**src/rtl/mul6_sched_pkg.sv**
```systemverilog
// Purpose: shared types and widths for the round-robin 6x6 multiplier scheduler.
// Latency: n/a (declarations only).
// Backpressure: n/a (declarations only).
package mul6_sched_pkg;

    // Scheduler control states
    typedef enum logic [1:0] {
        IDLE = 2'd0,
        BUSY = 2'd1,
        RESP = 2'd2
    } state_t;

    // Operand and product widths of the attached array multiplier
    localparam int OPW = 6;
    localparam int PW  = 12;

    // Register stages inside the default multiplier build
    localparam int DEF_MUL_LAT = 7;

endpackage

```
**src/rtl/mul6_rr_arb.sv**
```systemverilog
// Purpose: round-robin pick of one requester, searching upward from last_grant+1.
// Latency: purely combinational, zero cycles.
// Backpressure: none; the caller decides whether the grant is consumed.
module mul6_rr_arb #(
    parameter int NREQ = 4,
    parameter int IDW  = $clog2(NREQ)
) (
    input  logic [NREQ-1:0] req,
    input  logic [IDW-1:0]  last_grant,
    output logic [NREQ-1:0] gnt,
    output logic [IDW-1:0]  idx
);

    logic           found;
    logic [IDW-1:0] cidx;
    int             cand;

    // Walk the requesters in rotating order; the first set bit after last_grant wins
    always_comb begin
        gnt   = '0;
        idx   = '0;
        found = 1'b0;
        cand  = 0;
        cidx  = '0;
        for (int off = 1; off <= NREQ; off++) begin
            cand = (int'(last_grant) + off) % NREQ;
            cidx = IDW'(cand);
            if (!found && req[cidx]) begin
                found     = 1'b1;
                gnt[cidx] = 1'b1;
                idx       = cidx;
            end
        end
    end

endmodule

```
**src/rtl/mul6_rr_sched.sv**
```systemverilog
// Purpose: shares one external pipelined 6x6 multiplier among NREQ requesters, round-robin.
// Latency: rsp_valid MUL_LAT+1 edges after the accepting edge (one operation in flight).
// Backpressure: result held in RESP until rsp_ready; no new grant until that handshake.
// Optional build: MUL6_SCHED_ZERO_SKIP_EN short-cuts zero-operand grants straight to RESP.
module mul6_rr_sched
    import mul6_sched_pkg::*;
#(
    parameter int NREQ    = 4,
    parameter int MUL_LAT = DEF_MUL_LAT
) (
    input  logic                     clk,
    input  logic                     rst_n,
    input  logic [NREQ-1:0]          req_valid,
    output logic [NREQ-1:0]          req_ready,
    input  logic [NREQ*OPW-1:0]      req_a,
    input  logic [NREQ*OPW-1:0]      req_b,
    output logic                     rsp_valid,
    input  logic                     rsp_ready,
    output logic [$clog2(NREQ)-1:0]  rsp_id,
    output logic [PW-1:0]            rsp_p,
    output logic [OPW-1:0]           mul_a,
    output logic [OPW-1:0]           mul_b,
    input  logic [PW-1:0]            mul_p,
    output logic                     busy
);

    localparam int IDW = $clog2(NREQ);
    localparam int CW  = $clog2(MUL_LAT + 1);

    state_t          state;
    state_t          state_nxt;
    logic [CW-1:0]   cnt;
    logic [IDW-1:0]  last_grant;
    logic [IDW-1:0]  id_q;
    logic [IDW-1:0]  arb_idx;
    logic [NREQ-1:0] arb_gnt;
    logic [OPW-1:0]  sel_a;
    logic [OPW-1:0]  sel_b;
    logic            accept;
    logic            zero_skip;
    logic            cnt_done;

    mul6_rr_arb #(
        .NREQ (NREQ),
        .IDW  (IDW)
    ) u_arb (
        .req        (req_valid),
        .last_grant (last_grant),
        .gnt        (arb_gnt),
        .idx        (arb_idx)
    );

    // AND-OR mux of the granted requester's operands using the one-hot grant
    always_comb begin
        sel_a = '0;
        sel_b = '0;
        for (int i = 0; i < NREQ; i++) begin
            sel_a = sel_a | ({OPW{arb_gnt[i]}} & req_a[i*OPW +: OPW]);
            sel_b = sel_b | ({OPW{arb_gnt[i]}} & req_b[i*OPW +: OPW]);
        end
    end

    // The multiplier output is valid once the operands have been stable for MUL_LAT stages
    assign cnt_done = (cnt == CW'(MUL_LAT));

    // Control state register
    always_ff @(posedge clk or negedge rst_n) begin
        if (!rst_n) begin
            state <= IDLE;
        end else begin
            state <= state_nxt;
        end
    end

    // Next-state and grant decode; req_ready can only be non-zero while IDLE
    always_comb begin
        state_nxt = state;
        accept    = 1'b0;
        zero_skip = 1'b0;
        req_ready = '0;
        case (state)
            IDLE: begin
                if (|req_valid) begin
                    accept    = 1'b1;
                    req_ready = arb_gnt;
`ifdef MUL6_SCHED_ZERO_SKIP_EN
                    if ((sel_a == '0) || (sel_b == '0)) begin
                        zero_skip = 1'b1;
                        state_nxt = RESP;
                    end else begin
                        state_nxt = BUSY;
                    end
`else
                    state_nxt = BUSY;
`endif
                end
            end
            BUSY: begin
                if (cnt_done) begin
                    state_nxt = RESP;
                end
            end
            RESP: begin
                if (rsp_ready) begin
                    state_nxt = IDLE;
                end
            end
            default: begin
                state_nxt = IDLE;
            end
        endcase
    end

    // Operand hold, latency count and result capture; operands only change on a real grant
    always_ff @(posedge clk or negedge rst_n) begin
        if (!rst_n) begin
            cnt        <= '0;
            last_grant <= IDW'(NREQ - 1);
            id_q       <= '0;
            mul_a      <= '0;
            mul_b      <= '0;
            rsp_p      <= '0;
            rsp_id     <= '0;
        end else begin
            if (accept) begin
                last_grant <= arb_idx;
                id_q       <= arb_idx;
                cnt        <= '0;
                if (zero_skip) begin
                    rsp_p  <= '0;
                    rsp_id <= arb_idx;
                end else begin
                    mul_a <= sel_a;
                    mul_b <= sel_b;
                end
            end else if (state == BUSY) begin
                if (cnt_done) begin
                    rsp_p  <= mul_p;
                    rsp_id <= id_q;
                    cnt    <= '0;
                end else begin
                    cnt <= cnt + CW'(1);
                end
            end
        end
    end

    // Status outputs decoded from the state register
    assign rsp_valid = (state == RESP);
    assign busy      = (state != IDLE);

endmodule
```
**config.mk**
```make
export PLATFORM = ihp-sg13g2
export DESIGN_NAME = mul6_rr_sched
export DESIGN_NICKNAME = d
export VERILOG_FILES = /design/src/rtl/mul6_sched_pkg.sv /design/src/rtl/mul6_rr_arb.sv /design/src/rtl/mul6_rr_sched.sv
export SDC_FILE = /design/constraint.sdc
export NUM_CORES = 1
export LEC_CHECK = 0
export ABC_CLOCK_PERIOD_IN_PS = 1100
export CAP_MARGIN = 10
export CORE_UTILIZATION = 50
export DETAILED_ROUTE_END_ITERATION = 10
export DONT_BUFFER_PORTS = 1
export GPL_TIMING_DRIVEN = 1
export PLACE_DENSITY = 0.78
export SLEW_MARGIN = 20
export SYNTH_ARGS = -nofsm -noshare
export SYNTH_HDL_FRONTEND = slang
export SYNTH_SLANG_ARGS = --single-unit
```
**constraint.sdc**
```tcl
create_clock -name clk -period 1.1 [get_ports clk]
set_clock_uncertainty 0.1 [all_clocks]
set_input_delay 0.22 -clock clk [delete_from_list [all_inputs] [get_ports clk]]
set_output_delay 0.22 -clock clk [all_outputs]
set_load 0.005 [all_outputs]
```
Word-level counts from Yosys, hierarchy flattened
Index checks and enable logic that the tools add are counted.
W data, S select, Z words.
{ "totals": {"ff_bits": 35, "input_bits": 67, "output_inout_bits": 32, "elab_cells": 105} }
{ "op_classes": {"n_addsub": 5, "n_lt_le_gt_ge": 8, "eq_ne": 6, "n_mux": 44, "bitwise_logic": 18, "n_reduce_logical": 16} }
{ "ops": {"columns": ["op", "n"], "rows": [
  ["$and A6 B6 Y6", 8],
  ["$mux W12", 3],
  ["$or A6 B6 Y6", 6],
  ["$mux W4", 6],
  ["$mux W2", 10],
  ["$mux W1", 13],
  ["$lt A2 B3 Y1 const B", 4],
  ["$or A4 B4 Y4", 3],
  ["$mux W3", 3],
  ["$bmux W1 S2", 4],
  ["$demux W1 S2", 4],
  ["$ge A2 B1 Y1 const B", 4],
  ["$logic_and A1 B1 Y1", 7],
  ["$pmux W2 S3", 1],
  ["$reduce_and A3 Y1", 2],
  ["$add A2 B1 Y2 const B", 2],
  ["$add A2 B2 Y2 const B", 2],
  ["$ne A2 B2 Y1 const B", 2],
  ["$reduce_bool A2 Y1", 2],
  ["$reduce_or A4 Y1", 1],
  ["$add A3 B1 Y3 const B", 1],
  ["$eq A3 B3 Y1 const B", 1],
  ["$logic_not A1 Y1", 3],
  ["$eq A2 B1 Y1 const B", 1],
  ["4 further kinds", 4]
]} }

Depth between registers and ports, before layout
Gate-level depths: netlist of the first run.
{ "depth": {"depth_word": 17, "ltp_mapped": 7, "ltp_nobuf": 5} }

Modules after synthesis
From an unflattened synthesis of the first run, not the netlist that was laid out.
{ "unflattened": {"cells_unflattened": 178, "area_unflattened_um2": 3363.0} }
{ "modules_own_cells": {"columns": ["mod", "n_inst", "cells_each", "area_each_um2", "seq_area_each_um2"], "rows": [
  ["mul6_rr_sched", 1, 141, 3032.8, 1714.6],
  ["mul6_rr_arb", 1, 37, 330.2, 0.0]
]} }

Worst setup path before layout of the first run
OpenSTA, ideal clock, no wires.
{ "synth_timing": {"kind": "input to output", "from": "in req_valid[1]", "to": "out req_ready[0]", "arrival_time_ps": 873, "required_ps": 780, "slack_ps": -93, "path_stages": 5, "path_buffers": 2, "path_cell_list": "buf_8 > a21o_1 > a221oi_1 > buf_2 > nor2b_1"} }
{ "synth_via": {"elab_chain_cells": 14, "word_cells_on_any_way": 27, "cone_classes": "mux (17); bitwise (3); reduce/logical (7)"} }
{ "synth_rtl": {"columns": ["item", "line_no", "text"], "rows": [
  ["from (decl)", "mul6_rr_sched.sv:13", "input logic [NREQ-1:0] req_valid,"],
  ["$bmux W1 S2", "mul6_rr_arb.sv:28", "if (!found && req[cidx]) begin"],
  ["$mux W1 (not written as such)", "mul6_rr_arb.sv:28", null],
  ["$mux W1", "mul6_rr_arb.sv:28", null],
  ["$logic_not A1 Y1", "mul6_rr_arb.sv:28", null],
  ["$logic_and A1 B1 Y1", "mul6_rr_arb.sv:28", null],
  ["$mux W1", "mul6_rr_arb.sv:28", null],
  ["$logic_not A1 Y1", "mul6_rr_arb.sv:28", null],
  ["$logic_and A1 B1 Y1", "mul6_rr_arb.sv:28", null],
  ["$mux W1", "mul6_rr_arb.sv:28", null],
  ["$logic_not A1 Y1", "mul6_rr_arb.sv:28", null],
  ["$logic_and A1 B1 Y1", "mul6_rr_arb.sv:28", null],
  ["$mux W4", "mul6_rr_arb.sv:28", null],
  ["$mux W4 (*)", "mul6_rr_sched.sv:83", "if (|req_valid) begin"],
  ["$mux W4 (*)", "mul6_rr_sched.sv:81", "case (state)"],
  ["to (decl)", "mul6_rr_sched.sv:14", "output logic [NREQ-1:0] req_ready,"]
]} }
Every way passes the cells marked *; elsewhere a longest branch is shown, timed or not. The select of a mux whose other input is x is not followed.

Worst setup path in the final report of the first run
{ "layout_timing": {"from": "reg last_grant[1]", "to": "out req_ready[0]"} }
{ "layout_via": {"elab_chain_cells": 15, "word_cells_on_any_way": 50, "cone_classes": "add/sub (4); order compare (8); mux (25); bitwise (3); reduce/logical (10)"} }
{ "layout_rtl": {"columns": ["item", "line_no", "text"], "rows": [
  ["from (decl)", "mul6_rr_sched.sv:33", "logic [IDW-1:0] last_grant;"],
  ["from (signal assigned)", "mul6_rr_sched.sv:118", "last_grant <= IDW'(NREQ - 1);"],
  ["from (signal assigned)", "mul6_rr_sched.sv:126", "last_grant <= arb_idx;"],
  ["parallel branches: the longest is 12 deep, another holds $lt A2 B3 Y1", null, null],
  ["$mux W4 (*)", "mul6_rr_arb.sv:28", null],
  ["$mux W4 (*)", "mul6_rr_sched.sv:83", null],
  ["$mux W4 (*)", "mul6_rr_sched.sv:81", null]
]} }
Mark *: on every way between the ends. The select of a mux whose other input is x is not followed.

==> impl_metrics.yaml, run 1 <==
run_status:
  status: "finished, violations left"
  failed_checks: "hold timing, setup timing"
sta:
  setup_slack_ns: -0.127
  finalSetupTns_ns: -1.04
  fin_crit_ns: 1.23
  hold_viol: 8
  rsz0062_at_grt: "yes"
  drv_fanout: 0
  maxSlewHeadroom: 0.909
  setup_viol: 13
  worst_pin_slew_ns: 0.229
  drv_slew: 0
  hold-worst-slack_ns: -0.00308
  fmax_ghz: 0.815
  timing.final.crit_share: 1.12
worst_setup_path:
  crit_chain: "a21o_1 > a221oi_1 > buf_2 > nor2b_2"
  criticalPathCategory: "reg2out"
  critPathSlowestCell: "dfrbpq_2"
  cpPeakStageDelay_ns: 0.21
  path_delay_family: "compound AO/OA/AOI/OAI gates"
  endpoint_kind: "output port"
  crit_required_ns: 0.78
  critPathBufInv: 1
  cp-start-kind: "flip-flop"
  crit_arrival_ns: 0.91
  path_max_fanout: 6
logic_synthesis:
  netlist_area_sq_mm: 0.00330
  yosysSeqAreaShare: 0.520
  yosys-top-cells-count: "35 x dfrbpq_1, 25 x a22oi_1, 18 x inv_1"
  ys.warnings.count: 1
  synthTopCellsByArea: "dfrbpq_1 52%, mux2_1 8.2%, a22oi_1 8.2%"
  avgSynthCellArea_sq_um: 18.8
  synth_cells: 176
  post-synth-top-area-fraction: 0.520
  syn-num-nets: 243
  synth.most_common_cell: "dfrbpq_1"
  ys_seq_elements: 35
  synth_top_flop_cell: "dfrbpq_1"
  netlist.top_cell.by_area: "dfrbpq_1"
  synthDistinctLibCells: 23
routing:
  drc_errors: 0
  metal4WireLength_um: 465
  drt_iter0_drc: 132
  wire_per_inst_um: 36.9
  dr.pass1.iters: 4
  wl_metal2_um: 4720
  drt_wl_total_um: 7850
  via_per_inst: 7.46
  wl_metal3_um: 2660
  vias: 1589
  postRouteAntennaNets: 0
grt:
  grt_remaining_overflow: 0
  grt_pass1_wl_um: 11600
  grt_pass1_vias: 1488
  grt_max_degree: 36
  grt_antenna_before_repair: 0
  track_usage: 0.0792
clock_tree:
  clkTransAtPathRegs_ns: 0.04
  cts_made_buffers: 9
  htree_levels: 3
  cts_root_buf: "buf_4"
  cts_sinks: 35
  clock_latency_ns: 0.22
  cts_tree: "done"
  clock_path_buffers: 2
placed_design:
  numPortBuffers: 0
  post-dp-hpwl_um: 6150
  dp_slack_ns: -0.232
  gp_congestion: 0.551
final_layout:
  final_util: 0.579
  num-fill-cells: 338
  layout-drive-gt1-share: 0.192
  num_antenna_cells: 0
  nets: 277
  area_delta_synth_final_pct: 12.4
floorplan:
  core_region_area_sq_mm: 0.00640
  initial_core_util: 0.516
  tapCellCount: 0
  die_x_um: 116
  dieArea_sq_mm: 0.0135
  rows: 21
  num_io_pins: 99
  die_h_um: 116
power:
  report.power.total_uw: 5070
  powerDensity_mw_per_mm2: 1370
  ir_drop_mv: 9.24
  power.leakage_uw: 0.191
job:
  max_cap_violations: 0
min_path:
  hold_path_class: "in2async"
==> worst paths after layout <==
path / startpoint / cells after the start / end / slack (ns)
worst max-delay path: last_grant[1] / 4 / req_ready[0] / -0.13
min in group clk: mul_p[7] / 1 / rsp_p[7] / 0.02
worst min register to register: id_q[0] / 2 / id_q[0] / 0.20
worst min-delay path: rst_n / 0 / mul_a[0] / -0.003
worst max register to register: last_grant[0] / 8 / mul_b[5] / -0.10
max in group asynchronous: rst_n / 1 / rsp_p[3] / 0.37
==> what timing repair did <==
| item | 4_1_cts | 5_1_grt |
|---|---|---|
| pin swaps | 8 | 4 |
| setup buffers | 7 | 2 |
| hold endpoints to repair | 0 | 6 |
| setup endpoints to repair | 31 | 33 |
| hold buffers | 0 | 1 |
| gates resized for setup | 13 | 9 |
==> flip-flops by register name (all words and copies together), names as in the netlist <==
register,cells
cnt,3
id_q,2
last_grant,2
mul_a,6
mul_b,6
rsp_id,2
rsp_p,12
state,2
==> placed cells by master (no fill, tap or decap) <==
cell	instances
a21oi_1	4
nor4_1	1
dlygate4sd3_1	1
nor2b_2	5
buf_2	5
a21oi_2	2
or2_2	2
dfrbpq_1	31
a22oi_1	25
nor3_1	1
a21o_1	7
nor3_2	1
nand2b_1	3
and2_1	1
dfrbpq_2	4
nor2b_1	5
inv_1	23
nor2_1	5
buf_8	6
and4_2	1
or2_1	2
mux2_1	15
o21ai_1	8
buf_4	15
nand4_1	1
nand2_1	6
buf_1	19
a221oi_1	14
==> power by group <==
group	switching [uW]	total [uW]	internal, uW
clock network	297	610	313
logic	691	1530	835
registers	334	2940	2600
total	1320	5070	3750
==> cell families after synthesis <==
group,after synthesis,synth area share
simple gates,34,0.0907
buf+inv,32,0.0962
mux,15,0.0825
flops,35,0.520
compound gates,60,0.211
==> layer usage <==
layer,global-route usage,vias to the layer above,share of wire
Metal1,-,746,-
Metal2,0.240,760,0.60
Metal3,0.0939,83,0.34
Metal4,0.00421,0,0.059
Metal5,0,-,0
==> metrics by stage <==
step           area, sq um  cells
2_1_floorplan         3350    176
5_1_grt               3710    213
6_report              3710    213
3_3_place_gp          3370    188
4_1_cts               3630    210
3_5_place_dp          3380    189
==> area by class of cell <==
class	instances	area (sq um)	share of cell area
Sequential cell	35	1720	0.464
Multi-Input combinational cell	109	1300	0.351
Timing Repair Buffer	37	428	0.115
Clock buffer	9	131	0.0352
Inverter	18	98.0	0.0264
Clock inverter	5	27.2	0.00734
Power figures use the tool's default switching activity.
==> run 2, diff against run 1 <==
- ABC_CLOCK_PERIOD_IN_PS: 1100 -> 1550
- PLACE_DENSITY: 0.78 -> 0.76
- clock period: 1.1 -> 1.55 ns (I/O delays scaled with it)
==> impl_metrics.yaml, run 2 (synthesized netlist as in run 1, its figures left out) <==
routing:
  via_per_inst: 7.45
  drt_wl_total_um: 7030
  postRouteAntennaNets: 0
  vias: 1438
  wire_per_inst_um: 36.4
  drc_errors: 0
  drt_iter0_drc: 115
  dr.pass1.iters: 4
final_layout:
  area_delta_synth_final_pct: 2.58
  final_cells: 193
  largest_reg_flops: 12
  layout_common_cells: "34 x dfrbpq_1, 25 x a22oi_1, 23 x inv_1"
  num_antenna_cells: 0
  largestRegisters: "rsp_p x12, mul_a x6, mul_b x6"
  top_register: "rsp_p"
  nets: 257
  layout_commonest_cell: "dfrbpq_1"
  layout-drive-gt1-share: 0.0777
grt:
  grt_max_degree: 36
  grt_use_metal4: 0
  gr-max-usage-layer: "Metal2"
  track_usage: 0.0732
  grt_remaining_overflow: 0
  use_metal2: 0.205
  grt_antenna_before_repair: 0
  grt_pass1_vias: 1452
  metal3_usage: 0.102
  grt_pass1_wl_um: 10700
placed_design:
  post-dp-hpwl_um: 5740
  placed_cells: 178
  numPortBuffers: 0
  gp_congestion: 0.586
worst_setup_path:
  crit_arrival_ns: 1.02
  critPathLaunch: "last_grant[1]"
  cp-start-kind: "flip-flop"
  path_max_fanout: 8
  worstReg2RegStart: "last_grant[1]"
  endpoint_kind: "output port"
  critPathSlowestCell: "dfrbpq_2"
  criticalPathCategory: "reg2out"
  crit_chain: "buf_1 > o21ai_1 > a21oi_2 > nor2b_1"
  crit_required_ns: 1.14
  cpPeakStageDelay_ns: 0.23
clock_tree:
  cts_root_buf: "buf_4"
  clkTransAtPathRegs_ns: 0.04
  htree_levels: 3
  clock_latency_ns: 0.22
  clock_path_buffers: 2
  cts_made_buffers: 9
  cts_hold_buf: 0
  cts_sinks: 35
  cts_tree: "done"
sta:
  hold_viol: 0
  hold-worst-slack_ns: 0.0870
  worst_pin_slew_ns: 0.267
  rsz0062_at_grt: "no"
  drv_slew: 0
  finalSetupTns_ns: 0
  setup_viol: 0
  fmax_ghz: 0.700
  fin_crit_ns: 1.43
  maxSlewHeadroom: 0.894
  timing.final.crit_share: 0.921
  drv_fanout: 0
floorplan:
  core_region_area_sq_mm: 0.00640
  tapCellCount: 0
  num_io_pins: 99
  initial_core_util: 0.516
  rows: 21
  dieArea_sq_mm: 0.0135
  die_h_um: 116
  die_x_um: 116
power:
  powerDensity_mw_per_mm2: 988
  power.leakage_uw: 0.205
  report.power.total_uw: 3340
  ir_drop_mv: 3.42
min_path:
  hold_path_class: "in2async"
run_status:
  status: "completed"
job:
  max_cap_violations: 0
-- run 2: cell type report --
type / instances / area (sq um)
clock buffers: 9 / 131
clock inverters: 5 / 27.2
fillers: 359 / 3020
inverters: 18 / 98.0
multi-input cells: 109 / 1270
flip-flops and latches: 35 / 1720
repair buffers: 17 / 142
-- run 2: layer usage --
metal / vias up / wire [um]
Metal1: 703 / -
Metal2: 699 / 4000
Metal3: 36 / 2850
Metal4: 0 / 183
Metal5: - / 0
-- run 2: worst max-delay path: cells and delay by family (launching register included) --
kind,cells,cell delay (ns)
compound gates,2,0.26
buf+inv,1,0.14
simple gates,1,0.17
flops,1,0.23
-- run 2: worst paths after layout --
path                                 endpoint  slack (ns)  depth (start not counted)
worst min register to register        id_q[0]        0.19                          2
max in group asynchronous       last_grant[1]        1.23                          0
worst max-delay path             req_ready[1]        0.12                          4
worst max register to register       mul_a[5]        0.16                          7
min in group clk                     rsp_p[9]        0.12                          1
worst min-delay path                 rsp_p[9]        0.09                          0
-- run 2: metrics by stage --
stage	setup slack, ns	cell area [sq um]	util
after floorplan	0.177	3300	-
after global placement	0.195	3220	0.502
after detailed placement	0.137	3220	0.502
after CTS	0.0515	3380	0.527
after global routing	0.0305	3390	0.529
final	0.122	3390	0.529
-- run 2: report_power, final --
part           switching, uW  internal [uW]
Combinational            409            425
Clock                    207            222
Sequential               239           1840
Total                    855           2490
-- run 2: repair_timing --
action | CTS | global route
pin swaps | 0 | 1
gates resized for setup | 1 | 1
hold endpoints to repair | 0 | 0
endpoints found under the setup margin | 1 | 2
setup buffers | 0 | 1
